**config.mk**
```make
export PLATFORM = ihp-sg13g2
export DESIGN_NAME = fb_arbiter_flat
export DESIGN_NICKNAME = d
export VERILOG_FILES = /design/src/rtl/fb_arbiter_if.sv /design/src/rtl/fb_arbiter.sv /design/src/flat_wrapper.sv
export SDC_FILE = /design/constraint.sdc
export NUM_CORES = 1
export LEC_CHECK = 0
export ABC_CLOCK_PERIOD_IN_PS = 1700
export BUFFER_PORTS_ARGS = -buffer_cell sg13g2_buf_2
export CORE_UTILIZATION = 30
export CTS_CLUSTER_DIAMETER = 120
export DETAILED_ROUTE_END_ITERATION = 16
export RECOVER_POWER = 50
export SLEW_MARGIN = 20
export SYNTH_ARGS = -nofsm -noshare
export SYNTH_HDL_FRONTEND = slang
export SYNTH_SLANG_ARGS = --single-unit
```
**constraint.sdc**
```tcl
create_clock -name clk -period 1.7 [get_ports clk]
set_input_delay 0.34 -clock clk [delete_from_list [all_inputs] [get_ports clk]]
set_output_delay 0.34 -clock clk [all_outputs]
set_load 0.05 [all_outputs]
```
**src/rtl/fb_arbiter_if.sv**
```systemverilog
// Burst command bus between the frame-buffer arbiter and the memory controller.
//
// Handshake: the master raises cmd_valid together with cmd_we/cmd_addr/cmd_len.
// It holds all of them stable until the slave answers with cmd_ready.
// The command is transferred on the rising clock edge where both are high.
// cmd_valid never drops before that edge, except under reset.
// After a transfer the slave pulses mem_done for one cycle once the burst data phase is complete.
interface fb_arbiter_if #(
    parameter int ADDR_W = 24,
    parameter int LEN_W  = 8
) ();
    logic              cmd_valid;
    logic              cmd_ready;
    logic              cmd_we;
    logic [ADDR_W-1:0] cmd_addr;
    logic [LEN_W-1:0]  cmd_len;
    logic              mem_done;

    modport master (
        output cmd_valid, cmd_we, cmd_addr, cmd_len,
        input  cmd_ready, mem_done
    );

    modport slave (
        input  cmd_valid, cmd_we, cmd_addr, cmd_len,
        output cmd_ready, mem_done
    );
endinterface

```
**src/rtl/fb_arbiter.sv**
```systemverilog
// Triple-buffered frame-buffer arbiter: shares one burst command port between
// the camera write path and the display read path, with read priority, a
// write anti-starvation streak limit and vsync-driven bank rotation.
module fb_arbiter #(
    parameter int   ADDR_W        = 24,
    parameter int   LEN_W         = 8,
    parameter int   BURST_LEN     = 64,
    parameter int   FRAME_WORDS   = 384000,
    parameter int   BANK_STRIDE   = 524288,
    parameter int   LVL_W         = 10,
    parameter int   RD_FIFO_DEPTH = 512,
    parameter int   RD_STREAK     = 4,
    parameter logic VS_POL        = 1'b0
) (
    input  logic              clk,
    input  logic              rst_n,
    input  logic              cam_vs,
    input  logic              disp_vs,
    input  logic [LVL_W-1:0]  wr_fifo_level,
    input  logic [LVL_W-1:0]  rd_fifo_level,
    fb_arbiter_if.master      bus,
    output logic              wr_grant,
    output logic              rd_grant,
    output logic [1:0]        wr_bank,
    output logic [1:0]        rd_bank,
    output logic              wr_frame_full,
    output logic [2:0]        state_dbg
);
    localparam int STK_W = $clog2(RD_STREAK + 1);
    localparam logic [ADDR_W-1:0] FRAME_A = ADDR_W'(FRAME_WORDS);
    localparam logic [ADDR_W-1:0] BURST_A = ADDR_W'(BURST_LEN);
    localparam logic [LVL_W-1:0]  RD_ROOM = LVL_W'(RD_FIFO_DEPTH - BURST_LEN);
    localparam logic [LVL_W-1:0]  WR_MIN  = LVL_W'(BURST_LEN);

    typedef enum logic [2:0] {
        IDLE    = 3'd0,
        SYNC    = 3'd1,
        RD_CMD  = 3'd2,
        RD_DATA = 3'd3,
        WR_CMD  = 3'd4,
        WR_DATA = 3'd5
    } state_t;

    state_t            state, next_state;
    logic              cam_vs_q, cam_vs_q2, disp_vs_q, disp_vs_q2;
    logic              cam_pend, disp_pend;
    logic              cam_edge, disp_edge;
    logic [1:0]        done_bank;
    logic [ADDR_W-1:0] wr_off, rd_off;
    logic [STK_W-1:0]  streak;
    logic              rd_req, wr_req;
    logic [ADDR_W-1:0] cmd_addr_q;
    logic              cmd_we_q;

    function automatic logic [ADDR_W-1:0] bank_base(input logic [1:0] b);
        case (b)
            2'd1:    bank_base = ADDR_W'(BANK_STRIDE);
            2'd2:    bank_base = ADDR_W'(2 * BANK_STRIDE);
            default: bank_base = '0;
        endcase
    endfunction

    assign cam_edge  = (cam_vs_q == VS_POL) && (cam_vs_q2 != VS_POL);
    assign disp_edge = (disp_vs_q == VS_POL) && (disp_vs_q2 != VS_POL);
    assign rd_req    = (rd_fifo_level <= RD_ROOM) && (rd_off < FRAME_A);
    assign wr_req    = (wr_fifo_level >= WR_MIN) && (wr_off < FRAME_A);

    assign bus.cmd_addr  = cmd_addr_q;
    assign bus.cmd_we    = cmd_we_q;
    assign bus.cmd_len   = LEN_W'(BURST_LEN);
    assign wr_frame_full = (wr_off == FRAME_A);
    assign state_dbg     = state;

    // Register vsync inputs and keep frame-start events pending until SYNC.
    always_ff @(posedge clk or negedge rst_n) begin
        if (!rst_n) begin
            cam_vs_q   <= ~VS_POL;
            cam_vs_q2  <= ~VS_POL;
            disp_vs_q  <= ~VS_POL;
            disp_vs_q2 <= ~VS_POL;
            cam_pend   <= 1'b0;
            disp_pend  <= 1'b0;
        end else begin
            cam_vs_q   <= cam_vs;
            cam_vs_q2  <= cam_vs_q;
            disp_vs_q  <= disp_vs;
            disp_vs_q2 <= disp_vs_q;
            cam_pend   <= cam_edge  | (cam_pend  & (state != SYNC));
            disp_pend  <= disp_edge | (disp_pend & (state != SYNC));
        end
    end

    // State register.
    always_ff @(posedge clk or negedge rst_n) begin
        if (!rst_n) state <= IDLE;
        else        state <= next_state;
    end

    // Next-state selection, command valid and grant pulses.
    always_comb begin
        next_state    = state;
        bus.cmd_valid = 1'b0;
        rd_grant      = 1'b0;
        wr_grant      = 1'b0;
        case (state)
            IDLE: begin
                if (cam_pend || disp_pend)                        next_state = SYNC;
                else if (wr_req && streak == STK_W'(RD_STREAK))   next_state = WR_CMD;
                else if (rd_req)                                  next_state = RD_CMD;
                else if (wr_req)                                  next_state = WR_CMD;
            end
            SYNC: next_state = IDLE;
            RD_CMD: begin
                bus.cmd_valid = 1'b1;
                if (bus.cmd_ready) begin
                    rd_grant   = 1'b1;
                    next_state = RD_DATA;
                end
            end
            WR_CMD: begin
                bus.cmd_valid = 1'b1;
                if (bus.cmd_ready) begin
                    wr_grant   = 1'b1;
                    next_state = WR_DATA;
                end
            end
            RD_DATA, WR_DATA: if (bus.mem_done) next_state = IDLE;
            default: next_state = IDLE;
        endcase
    end

    // Banks, offsets, streak counter and the command latch (loaded only from IDLE).
    always_ff @(posedge clk or negedge rst_n) begin
        if (!rst_n) begin
            wr_bank    <= 2'd1;
            rd_bank    <= 2'd0;
            done_bank  <= 2'd0;
            wr_off     <= '0;
            rd_off     <= '0;
            streak     <= '0;
            cmd_addr_q <= '0;
            cmd_we_q   <= 1'b0;
        end else begin
            if (state == SYNC) begin
                if (cam_pend) begin
                    done_bank <= wr_bank;
                    wr_bank   <= (wr_bank == rd_bank) ? ((wr_bank == 2'd2) ? 2'd0 : wr_bank + 2'd1)
                                                      : (2'd3 - wr_bank - rd_bank);
                    wr_off    <= '0;
                end
                if (disp_pend) begin
                    rd_bank <= cam_pend ? wr_bank : done_bank;
                    rd_off  <= '0;
                end
            end
            if (rd_grant) rd_off <= (rd_off >= FRAME_A - BURST_A) ? FRAME_A : rd_off + BURST_A;
            if (wr_grant) wr_off <= (wr_off >= FRAME_A - BURST_A) ? FRAME_A : wr_off + BURST_A;

            if (!wr_req || wr_grant)                        streak <= '0;
            else if (rd_grant && streak < STK_W'(RD_STREAK)) streak <= streak + 1'b1;

            if (state == IDLE && next_state == RD_CMD) begin
                cmd_we_q   <= 1'b0;
                cmd_addr_q <= bank_base(rd_bank) + rd_off;
            end else if (state == IDLE && next_state == WR_CMD) begin
                cmd_we_q   <= 1'b1;
                cmd_addr_q <= bank_base(wr_bank) + wr_off;
            end
        end
    end
endmodule

```
**src/flat_wrapper.sv**
```systemverilog
// flat-port wrapper written by rule: the top's interface ports become plain ports
module fb_arbiter_flat 
#(
    parameter int   ADDR_W        = 24,
    parameter int   LEN_W         = 8,
    parameter int   BURST_LEN     = 64,
    parameter int   FRAME_WORDS   = 384000,
    parameter int   BANK_STRIDE   = 524288,
    parameter int   LVL_W         = 10,
    parameter int   RD_FIFO_DEPTH = 512,
    parameter int   RD_STREAK     = 4,
    parameter logic VS_POL        = 1'b0
)
  (clk, rst_n, cam_vs, disp_vs, wr_fifo_level, rd_fifo_level, wr_grant, rd_grant, wr_bank, rd_bank, wr_frame_full, state_dbg, bus_cmd_valid, bus_cmd_we, bus_cmd_addr, bus_cmd_len, bus_cmd_ready, bus_mem_done);
  fb_arbiter_if #(.ADDR_W(ADDR_W), .LEN_W(LEN_W)) bus_i ();
  input  logic clk;
  input  logic rst_n;
  input  logic cam_vs;
  input  logic disp_vs;
  input  logic [LVL_W-1:0] wr_fifo_level;
  input  logic [LVL_W-1:0] rd_fifo_level;
  output logic wr_grant;
  output logic rd_grant;
  output logic [1:0] wr_bank;
  output logic [1:0] rd_bank;
  output logic wr_frame_full;
  output logic [2:0] state_dbg;
  output wire logic [$bits(bus_i.cmd_valid)-1:0] bus_cmd_valid;
  output wire logic [$bits(bus_i.cmd_we)-1:0] bus_cmd_we;
  output wire logic [$bits(bus_i.cmd_addr)-1:0] bus_cmd_addr;
  output wire logic [$bits(bus_i.cmd_len)-1:0] bus_cmd_len;
  input wire logic [$bits(bus_i.cmd_ready)-1:0] bus_cmd_ready;
  input wire logic [$bits(bus_i.mem_done)-1:0] bus_mem_done;
  assign bus_cmd_valid = bus_i.cmd_valid;
  assign bus_cmd_we = bus_i.cmd_we;
  assign bus_cmd_addr = bus_i.cmd_addr;
  assign bus_cmd_len = bus_i.cmd_len;
  assign bus_i.cmd_ready = bus_cmd_ready;
  assign bus_i.mem_done = bus_mem_done;
  fb_arbiter #(.ADDR_W(ADDR_W), .LEN_W(LEN_W), .BURST_LEN(BURST_LEN), .FRAME_WORDS(FRAME_WORDS), .BANK_STRIDE(BANK_STRIDE), .LVL_W(LVL_W), .RD_FIFO_DEPTH(RD_FIFO_DEPTH), .RD_STREAK(RD_STREAK), .VS_POL(VS_POL)) u_core (.clk(clk), .rst_n(rst_n), .cam_vs(cam_vs), .disp_vs(disp_vs), .wr_fifo_level(wr_fifo_level), .rd_fifo_level(rd_fifo_level), .bus(bus_i), .wr_grant(wr_grant), .rd_grant(rd_grant), .wr_bank(wr_bank), .rd_bank(rd_bank), .wr_frame_full(wr_frame_full), .state_dbg(state_dbg));
endmodule
```
==> impl_results.rst <==
.. list-table::
   :header-rows: 1

   * - Metric
     - Value
   * - Result of the run
     - finished, violations left
   * - Failing checks
     - max-fanout violations
   * - Clk pin slew, worst setup/hold paths
     - 0.03 ns
   * - Achievable frequency
     - 0.6201 GHz
   * - Clock share of power
     - 23.9%
   * - Post-layout minimum cycle time
     - 1.613 ns
   * - Chip Width
     - 173.5 um
   * - Gate count of the mapped netlist
     - 363
   * - Global route total overflow
     - 0
   * - Worst slew margin relative to its limit
     - 86.33%
   * - Total wirelength of the detailed-routed design
     - 12170 um
   * - Port Buffer Count
     - 47
   * - HP Start
     - disp_vs
   * - Post-layout util
     - 35.74%
   * - Critical path start-end classification
     - reg2out
   * - Critical path capture point type
     - primary output
   * - Summed negative setup slack over all endpoints
     - 0 ns
   * - Avg Cell Area, Syn
     - 15.86 um2
   * - Via count of the routed design
     - 2883
   * - Buf/Inv on CP
     - 1
   * - Number of storage elements in the synthesis netlist
     - 61
   * - Die height
     - 173.5 um
   * - Synth Warn #
     - 1
   * - Final period utilization
     - 94.86%
   * - Antenna diode count
     - 0
   * - CTS Buf Count
     - 17
   * - Routability congestion estimate
     - 0.4970
   * - Number of max-cap violations
     - 0
   * - Final setup violation count
     - 0
   * - Ordered cell list for the critical path
     - and4_1, and4_1, and2_1, and2_1, buf_4
   * - Synth top area share
     - 51.91%
   * - P_int
     - 3.363 mW
   * - Final std cells w/o fill
     - 451
   * - Pins over their slew limit
     - 0
   * - Ratio of routed vias to standard cells
     - 6.392
   * - Fraction of the yosys area taken by sequential cells
     - 51.91%
   * - First-pass GRT wire length
     - 19380 um
   * - DRC violation count after routing
     - 0
   * - Static Leakage
     - 784.3 nW
   * - Wire length on Metal3
     - 4761 um
   * - Post-route setup slack
     - 0.08733 ns
   * - Starting DRC count in detailed routing
     - 178
   * - Min-Delay Path Class
     - in2reg
   * - Crit start category
     - register
   * - Number of well taps
     - 0
   * - Vias in the first global route
     - 2940
   * - Kind of cell with the highest combined delay on the critical path
     - simple AND/OR/NAND/NOR gates
   * - Multiplexer share of the synthesized area
     - 1.576%
   * - Switching Fraction
     - 28.84%
   * - Number of buffers between clock root and the deepest sink
     - 2
   * - Arrival time at the worst endpoint
     - 1.27 ns
   * - Cell row count
     - 36
   * - Proportion of power drawn by combinational gates
     - 24.2%
   * - Area inside the core boundary
     - 0.01881 mm2
   * - Max-fanout violation count
     - 1
   * - Required time of the critical path
     - 1.36 ns
   * - Fraction of power consumed by sequential logic
     - 51.9%
   * - Switching pwr
     - 1.364 mW
   * - Least-Margin Pin Slew
     - 0.3428 ns
   * - Ratio of cells with drive above 1 in the final layout
     - 14.41%
   * - Full die area
     - 0.03011 mm2
   * - Sinks on Clock Net
     - 61
   * - Cell type of the slowest stage on the worst timing path
     - sg13g2_dfrbpq_2
   * - Maximum fanout count along the critical path
     - 6
   * - Clk Latency, worst-skew pair
     - 0.33 ns
   * - Maximum clock skew at final layout
     - 0.004487 ns
   * - Fraction of synthesized cell area in xor and xnor cells
     - 0.5043%
   * - # hold bufs at CTS
     - 0
   * - DRT antenna net count
     - 0
   * - Final-stage net count
     - 476
   * - Routed length on Metal2
     - 7014 um
   * - Peak supply drop
     - 3694 uV
   * - Synth unique cells
     - 31
   * - H-tree levels
     - 4
   * - GR Util All Layers
     - 5.657%
   * - CTS tree
     - built
   * - Worst flop-to-flop path startpoint
     - u_core.wr_off[7]$_DFFE_PN0P_
   * - Crit path from
     - u_core.wr_off[15]$_DFFE_PN0P_
   * - Predominant post-synthesis flop cell
     - sg13g2_dfrbpq_1
   * - Area overhead of the layout relative to synthesis
     - 16.77%
   * - Total power divided by cell area
     - 703.2 mW/mm2
   * - I/O pins
     - 70
   * - Initial antenna violation count
     - 0
   * - Cell accounting for the most synthesized area
     - sg13g2_dfrbpq_1
   * - Root Buffer Master
     - sg13g2_buf_4
   * - HPWL after detailed placement
     - 9589 um
   * - CP peak stage delay
     - 0.22 ns
   * - Initial cell density of the core
     - 30.60%
   * - Post-DR wirelength/cell
     - 26.99 um
   * - Pin count of the biggest net entering global routing
     - 17
   * - Placed cell count
     - 431
   * - Largest family of logic cells by synthesized area
     - simple AND/OR/NAND/NOR gates
   * - Share of the synthesized area in compound gates (AO/OA/AOI/OAI)
     - 18.68%
   * - Metal4 Routed Length
     - 391 um
   * - Final count of hold timing violations
     - 0
   * - Minimum setup slack after placement
     - 0.1031 ns
   * - Simple-Gate Fraction of Synth Area
     - 20.27%
   * - Setup repair after global routing missed its margin
     - false
   * - Post-layout total power
     - 4.727 mW
   * - First-pass iteration count of the detailed router
     - 4
   * - Summed instance area of the synthesized netlist
     - 0.005757 mm2
   * - Largest cells by area after synthesis
     - sg13g2_dfrbpq_1 (52%), sg13g2_o21ai_1 (8.2%), sg13g2_a21oi_1 (3.8%)
-- power by group through the flow --
stage	Clock [mW]	Sequential [mW]	Combinational (mW)
after floorplan	0	2.65	0.611
after global placement	0	2.47	1.13
after detailed placement	0	2.48	1.15
after CTS	1.15	2.46	1.16
after global routing	1.22	2.48	1.26
final	1.13	2.45	1.14
-- worst register-to-register path: stages (launching register included) --
cell and delay [ns]:
sg13g2_dfrbpq_1 0.24, sg13g2_and4_1 0.16, sg13g2_or2_1 0.13, sg13g2_a221oi_1 0.33, sg13g2_buf_1 0.23, sg13g2_a21oi_1 0.11
sg13g2_o21ai_1 0.11
-- cell usage in the layout (no fill, tap or decap), types with 6 or more instances in the layout --
cell type / instances
sg13g2_inv_1: 30
sg13g2_o21ai_1: 52
sg13g2_nand3_1: 10
sg13g2_a221oi_1: 11
sg13g2_a22oi_1: 15
sg13g2_tielo: 15
sg13g2_dfrbpq_1: 59
sg13g2_and2_1: 17
sg13g2_buf_8: 17
sg13g2_nand2b_1: 10
sg13g2_a21oi_1: 24
sg13g2_nor3_1: 12
sg13g2_buf_2: 40
sg13g2_nor2_1: 25
sg13g2_nand2_1: 27
sg13g2_and4_1: 6
sg13g2_buf_1: 37
sg13g2_nand4_1: 7
-- stage by stage --
step | instance area [um2] | hold WS, ns
6_report | 6722 | 0.1110
3_5_place_dp | 6314 | 0.2010
2_1_floorplan | 5859 | 0.1933
4_1_cts | 6722 | 0.09380
5_1_grt | 6722 | 0.07972
3_3_place_gp | 6314 | 0.1987
-- layer usage --
metal | vias to the layer above | global-route usage, % | part of all wire [%]
Metal2 | 1321 | 15.60 | 58
Metal5 | - | 0 | 0.049
Metal4 | 2 | 0.1941 | 3.2
Metal1 | 1480 | - | -
Metal3 | 80 | 7.792 | 39
-- final timing paths --
kind	endpoint	slack [ns]	cells after the start
min	u_core.disp_vs_q$_DFF_PN1_	0.11	2
min reg2reg	u_core.disp_vs_q2$_DFF_PN1_	0.21	0
min in group asynchronous	u_core.wr_off[14]$_DFFE_PN0P_	0.33	1
max in group asynchronous	u_core.bus.cmd_addr[16]$_DFFE_PN0P_	0.82	3
max reg2reg	u_core.wr_off[8]$_DFFE_PN0P_	0.26	6
max	wr_frame_full	0.09	5
-- Yosys cell counts (6+ instances only) --
cell and instances:
sg13g2_a21oi_1 24, sg13g2_nand2_1 27, sg13g2_nand3_1 10, sg13g2_nor2_1 25, sg13g2_and4_1 6, sg13g2_nand2b_1 11
sg13g2_dfrbpq_1 61, sg13g2_a22oi_1 15, sg13g2_buf_1 19, sg13g2_nor3_1 11, sg13g2_nand4_1 7, sg13g2_and2_1 17
sg13g2_o21ai_1 52, sg13g2_inv_1 28, sg13g2_a221oi_1 11
-- cell type report --
class,instances,area (um2)
fill,1216,12090
sequential,61,2992
multi-input combinational,245,2361
timing repair buffer,80,684.0
clock buffer,17,391.9
inverter,29,161.5
tie,16,116.1
clock inverter,3,16.33
-- flip-flops by register name (all words and copies together) (netlist names) --
register,flops
u_core.state_dbg,3
u_core.cam_vs_q,1
u_core.wr_off,13
u_core.disp_vs_q2,1
u_core.cam_vs_q2,1
u_core.streak,3
u_core.disp_vs_q,1
u_core.rd_bank,2
u_core.bus.cmd_we,1
u_core.disp_pend,1
u_core.done_bank,2
u_core.wr_bank,2
u_core.bus.cmd_addr,16
u_core.cam_pend,1
u_core.rd_off,13
-- cell families after synthesis --
logic type | after synthesis
xor gates and xnor gates | 2
other | 2
buffers and inverters | 55
and+or+nand+nor | 131
DFF | 61
AOI/OAI and AO/OA | 107
muxes | 5
-- repair_timing --
action / 4_1_cts / 5_1_grt
setup buffers: 0 / 0
endpoints found under the setup margin: 0 / 3
gates resized for setup: 0 / 6
Note: power is estimated with default switching activity, not from simulation.
